===== config.mk =====
export PLATFORM = asap7
export DESIGN_NAME = button_gesture_decoder
export DESIGN_NICKNAME = d
export VERILOG_FILES = /design/src/rtl/button_gesture_decoder.sv
export SDC_FILE = /design/constraint.sdc
export NUM_CORES = 1
export LEC_CHECK = 0
export BUFFER_PORTS_ARGS = -buffer_cell BUFx4_ASAP7_75t_R
export CORE_ASPECT_RATIO = 1.1
export CORE_MARGIN = 1
export CORE_UTILIZATION = 30
export CORNER = BC
export DETAILED_ROUTE_END_ITERATION = 12
export PLACE_DENSITY = 0.51
export SYNTH_ARGS = -nofsm -noshare
export SYNTH_HDL_FRONTEND = slang
export SYNTH_SLANG_ARGS = --single-unit

===== constraint.sdc =====
# times in ps, capacitances in fF
create_clock -name clk -period 410 [get_ports clk]
set_input_delay 41 -clock clk [delete_from_list [all_inputs] [get_ports clk]]
set_output_delay 41 -clock clk [all_outputs]
set_load 5 [all_outputs]

===== src/rtl/button_gesture_decoder.sv =====
// button_gesture_decoder: classifies a debounced button level into click/long/repeat pulses
//   clk, reset (sync, active-high)
//   enable        1=decode, 0=hold in IDLE with outputs suppressed
//   btn           debounced button level, 1=pressed
//   press_pulse / release_pulse             one-cycle edge pulses
//   single_click / double_click / long_press / repeat_pulse  one-cycle gesture pulses
//   held          level, high while in the long-press state
module button_gesture_decoder #(
   parameter int LONG_PRESS_CYCLES = 50_000_000,
   parameter int DOUBLE_GAP_CYCLES = 12_500_000,
   parameter int REPEAT_CYCLES     = 5_000_000
) (
   input  logic clk,
   input  logic reset,
   input  logic enable,
   input  logic btn,
   output logic press_pulse,
   output logic release_pulse,
   output logic single_click,
   output logic double_click,
   output logic long_press,
   output logic repeat_pulse,
   output logic held
);
   localparam int LG   = LONG_PRESS_CYCLES > DOUBLE_GAP_CYCLES ? LONG_PRESS_CYCLES : DOUBLE_GAP_CYCLES;
   localparam int MAXC = LG > REPEAT_CYCLES ? LG : REPEAT_CYCLES;
   localparam int CW   = $clog2(MAXC + 1);
   localparam logic [CW-1:0] LONG_T = CW'(LONG_PRESS_CYCLES - 1);
   localparam logic [CW-1:0] GAP_T  = CW'(DOUBLE_GAP_CYCLES - 1);
   localparam logic [CW-1:0] REP_T  = CW'(REPEAT_CYCLES == 0 ? 0 : REPEAT_CYCLES - 1);
   typedef enum logic [2:0] {IDLE, PRESS1, WAIT2, PRESS2, LONG} state_t;
   state_t state_q, state_d;
   logic [CW-1:0] cnt_q, cnt_d;
   logic btn_prev_q;
   logic [6:0] out_q, out_d;
   logic rise, fall, sc, dc, lp, rp, reload;
   assign rise = btn & ~btn_prev_q;
   assign fall = ~btn & btn_prev_q;
   always_comb begin
      state_d = state_q;
      sc      = 1'b0;
      dc      = 1'b0;
      lp      = 1'b0;
      rp      = 1'b0;
      reload  = 1'b0;
      case (state_q)
         IDLE:    if (rise) state_d = PRESS1;
         PRESS1:  if (!btn) state_d = WAIT2;
                  else if (cnt_q == LONG_T) begin lp = 1'b1; state_d = LONG; end
         // a press on the same edge as gap expiry still counts as the second click
         WAIT2:   if (btn) state_d = PRESS2;
                  else if (cnt_q == GAP_T) begin sc = 1'b1; state_d = IDLE; end
         PRESS2:  if (!btn) begin dc = 1'b1; state_d = IDLE; end
         LONG:    if (!btn) state_d = IDLE;
                  else if (REPEAT_CYCLES != 0 && cnt_q == REP_T) begin rp = 1'b1; reload = 1'b1; end
         default: state_d = IDLE;
      endcase
      // counter idles at zero and saturates so it can never wrap
      cnt_d = (state_d != state_q || reload || state_q == IDLE) ? '0 : (&cnt_q ? cnt_q : cnt_q + 1'b1);
      out_d = {rise, fall, sc, dc, lp, rp, state_d == LONG};
      if (!enable) begin
         state_d = IDLE;
         cnt_d   = '0;
         out_d   = '0;
      end
   end
   always_ff @(posedge clk) begin
      if (reset) begin
         state_q    <= IDLE;
         cnt_q      <= '0;
         btn_prev_q <= 1'b0;
         out_q      <= '0;
      end else begin
         state_q    <= state_d;
         cnt_q      <= cnt_d;
         btn_prev_q <= btn;
         out_q      <= out_d;
      end
   end
   assign {press_pulse, release_pulse, single_click, double_click, long_press, repeat_pulse, held} = out_q;
endmodule


===== asap7_excerpts/config.mk =====
# Excerpt of asap7/config.mk
# The design's config.mk overrides what is set with ?=.
export DONT_USE_CELLS          = *x1p*_ASAP7* *xp*_ASAP7*
export DONT_USE_CELLS          += SDF* ICG*
export IO_PLACER_H             ?= M4
export IO_PLACER_V             ?= M5
export PLACE_DENSITY ?= 0.60
export MIN_ROUTING_LAYER       ?= M2
export MIN_CLK_ROUTING_LAYER   ?= M4
export MAX_ROUTING_LAYER       ?= M7

===== asap7_excerpts/tech.lef =====
# Excerpt of asap7/lef/asap7_tech_1x_201209.lef
LAYER M2
  TYPE ROUTING ;
  DIRECTION HORIZONTAL ;
  WIDTH 0.018 ;
  PITCH 0.045 0.036 ;
END M2
LAYER M3
  TYPE ROUTING ;
  DIRECTION VERTICAL ;
  PITCH 0.036 ;
  WIDTH 0.018 ;
END M3
LAYER M4
  TYPE ROUTING ;
  DIRECTION HORIZONTAL ;
  PITCH 0.048 ;
  WIDTH 0.024 ;
END M4
LAYER M5
  TYPE ROUTING ;
  DIRECTION VERTICAL ;
  PITCH 0.048 ;
  WIDTH 0.024 ;
END M5
LAYER M6
  TYPE ROUTING ;
  DIRECTION HORIZONTAL ;
  PITCH 0.064 ;
  WIDTH 0.032 ;
END M6
LAYER M7
  TYPE ROUTING ;
  DIRECTION VERTICAL ;
  PITCH 0.064 ;
  WIDTH 0.032 ;
  TYPE ROUTING ;
  DIRECTION VERTICAL ;
END M7
# Excerpt of asap7/lef/asap7sc7p5t_28_R_1x_220121a.lef
SITE asap7sc7p5t
  CLASS CORE ;
  SIZE 0.054 BY 0.270 ;
END asap7sc7p5t

===== asap7_excerpts/setRC.tcl =====
# Excerpt of asap7/setRC.tcl
# Resistance in kohm and capacitance in fF, per um of wire. Final timing uses extracted values instead.
set_layer_rc -layer M2 -resistance 4.62311E-02 -capacitance 1.84542E-01
set_layer_rc -layer M3 -resistance 3.63251E-02 -capacitance 1.53955E-01
set_layer_rc -layer M4 -resistance 2.03083E-02 -capacitance 1.89434E-01
set_layer_rc -layer M5 -resistance 1.93005E-02 -capacitance 1.71593E-01
set_layer_rc -layer M6 -resistance 1.18619E-02 -capacitance 1.76146E-01
set_layer_rc -layer M7 -resistance 1.25311E-02 -capacitance 1.47030E-01
set_wire_rc -signal -resistance 3.23151E-02 -capacitance 1.73323E-01
set_wire_rc -clock -resistance 5.13971E-02 -capacitance 1.44549E-01

===== asap7_excerpts/cells.lib =====
/* Excerpt of the cell library that the flow read, with its values unchanged. Cells: for some kinds
   of gate, the type with the most instances after synthesis. It also covers part of the worst setup
   path after layout. Delay tables are given for some arcs of that path, cut to the rows and columns
   near its slews and loads. Where several tables fit an arc's edges, the slowest sets its delay;
   tables that set no delay on this path are left out. The other tables are samples, cut to their
   first index points. Units and nominal conditions, the same in each file, are given once.
   Everything else is left out. */
/* asap7/lib/NLDM/asap7sc7p5t_AO_RVT_FF_nldm_211120.lib.gz */
library (asap7sc7p5t_AO_RVT_FF_nldm_211120) {
  delay_model : table_lookup;
  capacitive_load_unit (1,ff);
  leakage_power_unit : "1pW";
  time_unit : "1ps";
  voltage_unit : "1V";
  nom_temperature : 0;
  nom_voltage : 0.77;
  operating_conditions (PVT_0P77V_0C) {
    process : 1;
    temperature : 0;
    voltage : 0.77;
  }
  lu_table_template (delay_template_7x7_x1) {
    variable_1 : input_net_transition;
    variable_2 : total_output_net_capacitance;
  }
  cell (AO21x1_ASAP7_75t_R) {
    area : 0.08748;
    pin (Y) {
      direction : output;
      function : "(A1 * A2) + (B)";
      timing () {
        related_pin : "A2";
        timing_sense : positive_unate;
        timing_type : combinational;
        cell_fall (delay_template_7x7_x1) {
          index_1 ("20, 40, 80");
          index_2 ("0.72, 1.44");
          values ( \
            "17.4909, 19.6835", \
            "21.1703, 23.4258", \
            "26.5069, 28.8672" \
          );
        }
      }
    }
    pin (A1) {
      direction : input;
      capacitance : 0.620008;
    }
    pin (A2) {
      direction : input;
      capacitance : 0.634173;
    }
    pin (B) {
      direction : input;
      capacitance : 0.634463;
    }
  }
  cell (AO21x2_ASAP7_75t_R) {
    area : 0.10206;
    pin (Y) {
      direction : output;
      function : "(A1 * A2) + (B)";
      timing () {
        related_pin : "A2";
        timing_sense : positive_unate;
        timing_type : combinational;
        cell_fall (delay_template_7x7_x1) {
          index_1 ("5, 10");
          index_2 ("11.52, 23.04, 46.08");
          values ( \
            "30.533, 44.1168, 70.8559", \
            "31.8668, 45.4693, 72.2183" \
          );
        }
      }
    }
    pin (A1) {
      direction : input;
      capacitance : 0.619635;
    }
    pin (A2) {
      direction : input;
      capacitance : 0.635558;
    }
    pin (B) {
      direction : input;
      capacitance : 0.635811;
    }
  }
}
/* asap7/lib/NLDM/asap7sc7p5t_INVBUF_RVT_FF_nldm_220122.lib.gz */
library (asap7sc7p5t_INVBUF_RVT_FF_nldm_211120) {
  cell (INVx1_ASAP7_75t_R) {
    area : 0.04374;
    leakage_power () {
      value : 32.6162;
    }
    pin (Y) {
      direction : output;
      function : "!A";
    }
    pin (A) {
      direction : input;
      capacitance : 0.683716;
    }
  }
}
/* asap7/lib/NLDM/asap7sc7p5t_OA_RVT_FF_nldm_211120.lib.gz */
library (asap7sc7p5t_OA_RVT_FF_nldm_211120) {
  lu_table_template (delay_template_7x7_x1) {
    variable_1 : input_net_transition;
    variable_2 : total_output_net_capacitance;
  }
  cell (OA211x2_ASAP7_75t_R) {
    area : 0.11664;
    pin (Y) {
      direction : output;
      function : "(A1 * B * C) + (A2 * B * C)";
      timing () {
        related_pin : "C";
        timing_sense : positive_unate;
        timing_type : combinational;
        when : "(A1 * A2 * B)";
        cell_fall (delay_template_7x7_x1) {
          index_1 ("40, 80");
          index_2 ("1.44, 2.88, 5.76");
          values ( \
            "39.046, 41.9706, 46.5695", \
            "51.105, 54.2167, 59.0118" \
          );
        }
      }
    }
    pin (A1) {
      direction : input;
      capacitance : 0.541166;
    }
    pin (A2) {
      direction : input;
      capacitance : 0.570419;
    }
    pin (B) {
      direction : input;
      capacitance : 0.437017;
    }
    pin (C) {
      direction : input;
      capacitance : 0.447261;
    }
  }
}
/* asap7/lib/NLDM/asap7sc7p5t_SIMPLE_RVT_FF_nldm_211120.lib.gz */
library (asap7sc7p5t_SIMPLE_RVT_FF_nldm_250407) {
  lu_table_template (delay_template_7x7) {
    variable_1 : input_net_transition;
    variable_2 : total_output_net_capacitance;
  }
  cell (AND3x1_ASAP7_75t_R) {
    area : 0.08748;
    cell_leakage_power : 64.4823;
    leakage_power () {
      value : 64.4823;
    }
    pin (Y) {
      direction : output;
      function : "(A * B * C)";
    }
    pin (A) {
      direction : input;
      capacitance : 0.653322;
    }
    pin (B) {
      direction : input;
      capacitance : 0.612447;
    }
    pin (C) {
      direction : input;
      capacitance : 0.645417;
    }
  }
  cell (OR4x1_ASAP7_75t_R) {
    area : 0.10206;
    pin (Y) {
      direction : output;
      function : "(A) + (B) + (C) + (D)";
      timing () {
        related_pin : "A";
        timing_sense : positive_unate;
        timing_type : combinational;
        cell_fall (delay_template_7x7) {
          index_1 ("20, 40");
          index_2 ("1.44, 2.88");
          values ( \
            "28.3186, 33.0125", \
            "33.297, 38.0753" \
          );
        }
      }
    }
    pin (A) {
      direction : input;
      capacitance : 0.65693;
    }
    pin (B) {
      direction : input;
      capacitance : 0.613645;
    }
    pin (C) {
      direction : input;
      capacitance : 0.612334;
    }
    pin (D) {
      direction : input;
      capacitance : 0.630443;
    }
  }
  cell (OR5x1_ASAP7_75t_R) {
    area : 0.11664;
    pin (Y) {
      direction : output;
      function : "(A) + (B) + (C) + (D) + (E)";
      timing () {
        related_pin : "C";
        timing_sense : positive_unate;
        timing_type : combinational;
        cell_fall (delay_template_7x7) {
          index_1 ("40, 80");
          index_2 ("2.88, 5.76");
          values ( \
            "44.1566, 52.6885", \
            "49.3429, 58.0988" \
          );
        }
      }
      timing () {
        related_pin : "D";
        timing_sense : positive_unate;
        timing_type : combinational;
        cell_fall (delay_template_7x7) {
          index_1 ("20, 40");
          index_2 ("5.76, 11.52, 23.04");
          values ( \
            "50.4247, 65.15, 92.4509", \
            "53.2798, 68.0244, 95.3381" \
          );
        }
      }
    }
    pin (A) {
      direction : input;
      capacitance : 0.56734;
    }
    pin (B) {
      direction : input;
      capacitance : 0.522478;
    }
    pin (C) {
      direction : input;
      capacitance : 0.520474;
    }
    pin (D) {
      direction : input;
      capacitance : 0.52088;
    }
    pin (E) {
      direction : input;
      capacitance : 0.561649;
    }
  }
}
/* asap7/lib/NLDM/asap7sc7p5t_SEQ_RVT_FF_nldm_220123.lib */
library (asap7sc7p5t_SEQ_RVT_FF_nldm_220123) {
  lu_table_template (delay_template_7x7) {
    variable_1 : input_net_transition;
    variable_2 : total_output_net_capacitance;
  }
  power_lut_template (passive_power_template_7x1) {
    variable_1 : input_transition_time;
  }
  cell (DFFHQNx1_ASAP7_75t_R) {
    area : 0.2916;
    leakage_power () {
      value : 150.698;
    }
    pin (QN) {
      direction : output;
      function : "IQN";
      timing () {
        related_pin : "CLK";
        timing_sense : non_unate;
        timing_type : rising_edge;
        cell_fall (delay_template_7x7) {
          index_1 ("20, 40");
          index_2 ("1.44, 2.88");
          values ( \
            "40.0331, 45.8049", \
            "43.9543, 49.7248" \
          );
        }
      }
    }
    pin (CLK) {
      direction : input;
      capacitance : 0.52201;
      internal_power () {
        when : "(!D * !QN)";
        fall_power (passive_power_template_7x1) {
          index_1 ("5, 10");
          values ( \
            "0.729938, 0.724046" \
          );
        }
      }
    }
    pin (D) {
      direction : input;
      capacitance : 0.62135;
    }
    ff (IQN,IQNN) {
      clocked_on : "CLK";
      next_state : "!D";
    }
  }
}

---- The excerpt's cells in the synthesized netlist ----
cells by type
  library cell      count  total area (µm²)
  DFFHQNx1          36     10.498
  INVx1             32     1.400
  AND3x1            19     1.662
  OR4x1             15     1.531
  OR5x1             10     1.166
  AO21x1            5      0.437
  OA211x2           4      0.467
  AO21x2            1      0.102
  other types (19)  105    10.950
  all cells         227    28.212

---- Worst setup path after layout, arc by arc ----
Extracted parasitics: loads include the wires, and delays are computed at the effective capacitance, not at the whole load.
start of the path
  path kind ............................... reg-to-reg
  clock arrival at the launching flip-flop .. 37.4 ps
arcs
  library cell  timing arc  edge in and out  input wire delay (ps)  input slew (ps)  fanout  output load (fF)  arc delay (ps)
  DFFHQNx1      CLK -> QN   rise -> fall     0.0                    23.0             3       2.56              45.0
  OR5x1         D -> Y      fall -> fall     0.1                    23.5             7       6.57              52.4
  OR5x1         C -> Y      fall -> fall     1.3                    42.7             5       4.35              48.6
  OR4x1         A -> Y      fall -> fall     0.2                    31.7             3       2.75              35.4
  AO21x1        A2 -> Y     fall -> fall     0.2                    21.0             1       0.71              17.6
  AO21x2        A2 -> Y     fall -> fall     0.1                    8.3              26      22.08             41.5
  OA211x2       C -> Y      fall -> fall     2.5                    64.1             1       0.77              44.9
end of the path
  arrival time ............................ 327.4 ps
  required time ........................... 449.6 ps
  path slack .............................. 122.1 ps

==> metrics.md <==
| Metric | Value |
|---|---|
| Critical Path Start Type | register |
| Max incr delay on CP | about 52 ps |
| Routed wl M4 | 28 um |
| Pwr Density | 6400 nW/um^2 |
| 1st-pass router iterations | 3 |
| Fin. Hold Viols | 0 |
| Share of layout cells above drive strength 1 | 23.7% |
| Total Routing Usage GR | 4.93% |
| Later-pin clock latency in the skew report | 38 ps |
| TritonCTS Buffers | 5 |
| Worst hold path class | in -> reg |
| Vias in the first global route | 1856 |
| Reg-to-reg slack, setup | about 120 ps |
| Synth area leaders | DFFHQNx1 (37%), AND3x1 (5.9%), OR4x1 (5.4%) |
| Max clock buf depth | 2 |
| Mapped Nets | roughly 230 |
| Required time of the critical path | 450 ps |
| Mapped cell area | 28.2 sq um |
| Dpl hpwl | 376 um |
| Synth async-reset ratio | 0% |
| RSZ-0062 raised after global routing | no |
| Worst path slowest cell | OR5x1 |
| Average size of a mapped cell | 0.124 sq um |
| Post-route setup TNS | 0 ps |
| Routed vias/inst | 6.27 |
| Worst setup margin | about 120 ps |
| R2r startpoint | cnt_q[3] |
| Final net count | ~240 |
| Critical Path End Type | register |
| H-tree depth | 2 |
| Clk Tree Root Cell | BUFx2 |
| Final setup vio count | 0 |
| TritonCTS Sinks | 36 |
| Post-synth cell types | 27 |
| Clock Pin Slew Worst Setup and Hold Paths | ~23 ps |
| DRC viols | 0 |
| WP data arrival | 327 ps |
| FILL cells | 453 |
| Die height | 12.2 um |
| Per-cell routed wire length | 1.69 um |
| Worst reg-to-reg path cell count | 6 |
| Post-CTS Resized | 0 |
| CP bufs+invs | 0 |
| Final min period | 288 ps |
| DRT antenna net count | 0 |
| Synth area leader | DFFHQNx1 |
| Worst reg2reg endpoint | cnt_q[0] |
| Diodes inserted | 0 |
| Lkg Pwr | 17.9 nW |
| IO Pins | 11 |
| Post-cts hold buffer count | 0 |
| Starting Density | a little under a third |
| Slew headroom | ~72% |
| Synth Warn # | 1 |
| Worst slack, placed | 116 ps |
| Die width | 11.2 um |
| Largest net degree at the start of global routing | 27 |
| Number of synthesized register bits | 36 |
| Max Cap Viol | 0 |
| Final Max Slew Viols | 0 |
| GR Overflow Total | 0 |
| Register area share after synthesis | 37.2% |
| Buffers on Ports | 10 |
| Site row count | 37 |
| Placer Congestion | 0.534 |
| Synth top cells by count | DFFHQNx1 (36), INVx1 (32), AND3x1 (19) |
| Crit Path Class | reg -> reg |
| Via Count | 1919 |
| Area delta synth->final | 9.46% |
| Post-synth top flop | DFFHQNx1 |
| Core area | 91.7 sq um |
| Hold Path Origin | enable |
| Hold path endpoint | out_q[6] |
| Die Area | 137 sq um |
| Post-synth top area share | between 30% and 40% |
| Max VDD drop | 1.46 mV |
| Tcrit/Tclk final | between 70% and 80% |
| Worst-path maximum fanout | 26 |
| CTS tree | built |
| CP top delay family | simple AND/OR/NAND/NOR gates |
| Max Clock Freq | 3.47 GHz |
| Total wire length | 518 um |
| Hold path depth | 2 |
| Most numerous cell in the Yosys netlist | DFFHQNx1 |
| Cell chain of the critical path | OR5x1 > OR5x1 > OR4x1 > AO21x1 > AO21x2 > OA211x2 |
| Iteration-0 DRC Markers | 57 |
| Status | finished clean |
| Global-route wire length before repair | 883 um |
| Final Skew | 2.56 ps |
| Setup bufs post-CTS | 0 |
| M3 WL | 246 um |
| Post-Syn Instances | 227 |
| M2 Wirelength | 237 um |
| Worst-Margin Slew | roughly 91 ps |
| Crit path top cell by count | OR5x1 |
cells in the final DEF (no fill, tap or decap), types with 4 or more instances in the layout:
master    count
OA211x2       4
AND4x1       13
AND3x1       19
AND4x2        5
OR3x1        14
OA21x2        7
BUFx4        10
INVx1        32
AO21x1        5
OR5x1        10
OR2x2         6
OR4x1        15
NOR2x1       10
XNOR2x2       8
DFFHQNx1     36
AND2x2        5
BUFx2         5
OAI21x1       5
NAND2x1      11
metal layers:
metal	up-vias	GRT usage, %	share of wire, %
M1	812	-	-
M2	1040	11.9	46
M3	61	9.56	47
M4	6	1.37	5.4
M5	0	1.27	0.97
M6	0	0	0
M7	-	0	0
worst max path at each step:
stage	startpoint	to	slack, ps	depth (start not counted)
6_report	cnt_q[3]	cnt_q[0]	122	6
5_1_grt	cnt_q[3]	cnt_q[0]	113	6
4_1_cts	cnt_q[3]	cnt_q[0]	123	6
3_5_place_dp	cnt_q[3]	cnt_q[0]	116	6
3_3_place_gp	cnt_q[3]	cnt_q[0]	119	6
2_1_floorplan	cnt_q[3]	cnt_q[0]	163	7
flip-flops by register name, summed over array words and instances, names as in the netlist:
name        flops
btn_prev_q      1
cnt_q          26
out_q           6
state_q         3
cell families after synthesis:
group / synth area share, %
compound gates: 9.61
xor+xnor: 5.68
flops: 37.2
buf+inv: 8.37
simple gates: 39.1
metrics by stage:
step	instances	hold slack [ps]	utilization, %	cell area (sq um)	total power (W)
global route	306	16.8	33.7	30.9	0.000202
global placement	301	39.9	33.3	30.5	0.000145
floorplan	227	36.8	-	28.2	0.000143
detailed placement	301	39.9	33.3	30.5	0.000145
finish	306	18.4	33.7	30.9	0.000198
CTS	306	18.3	33.7	30.9	0.000198
area by class of cell:
cell class                      instances  area, sq um  area share, %
Sequential cell                        36         10.5           34.0
Multi-Input combinational cell        148         15.4           49.7
Tap cell                               74         2.16           6.99
Timing Repair Buffer                   11         1.11           3.59
Inverter                               32         1.40           4.53
Clock buffer                            5        0.365           1.18
report_power, final:
| part | internal (W) | switching, W | total [W] |
|---|---|---|---|
| Sequential | 0.000132 | 0.000000880 | 0.000133 |
| Clock | 0.0000166 | 0.0000418 | 0.0000584 |
| Combinational | 0.00000310 | 0.00000341 | 0.00000653 |
Power figures use the tool's default switching activity.
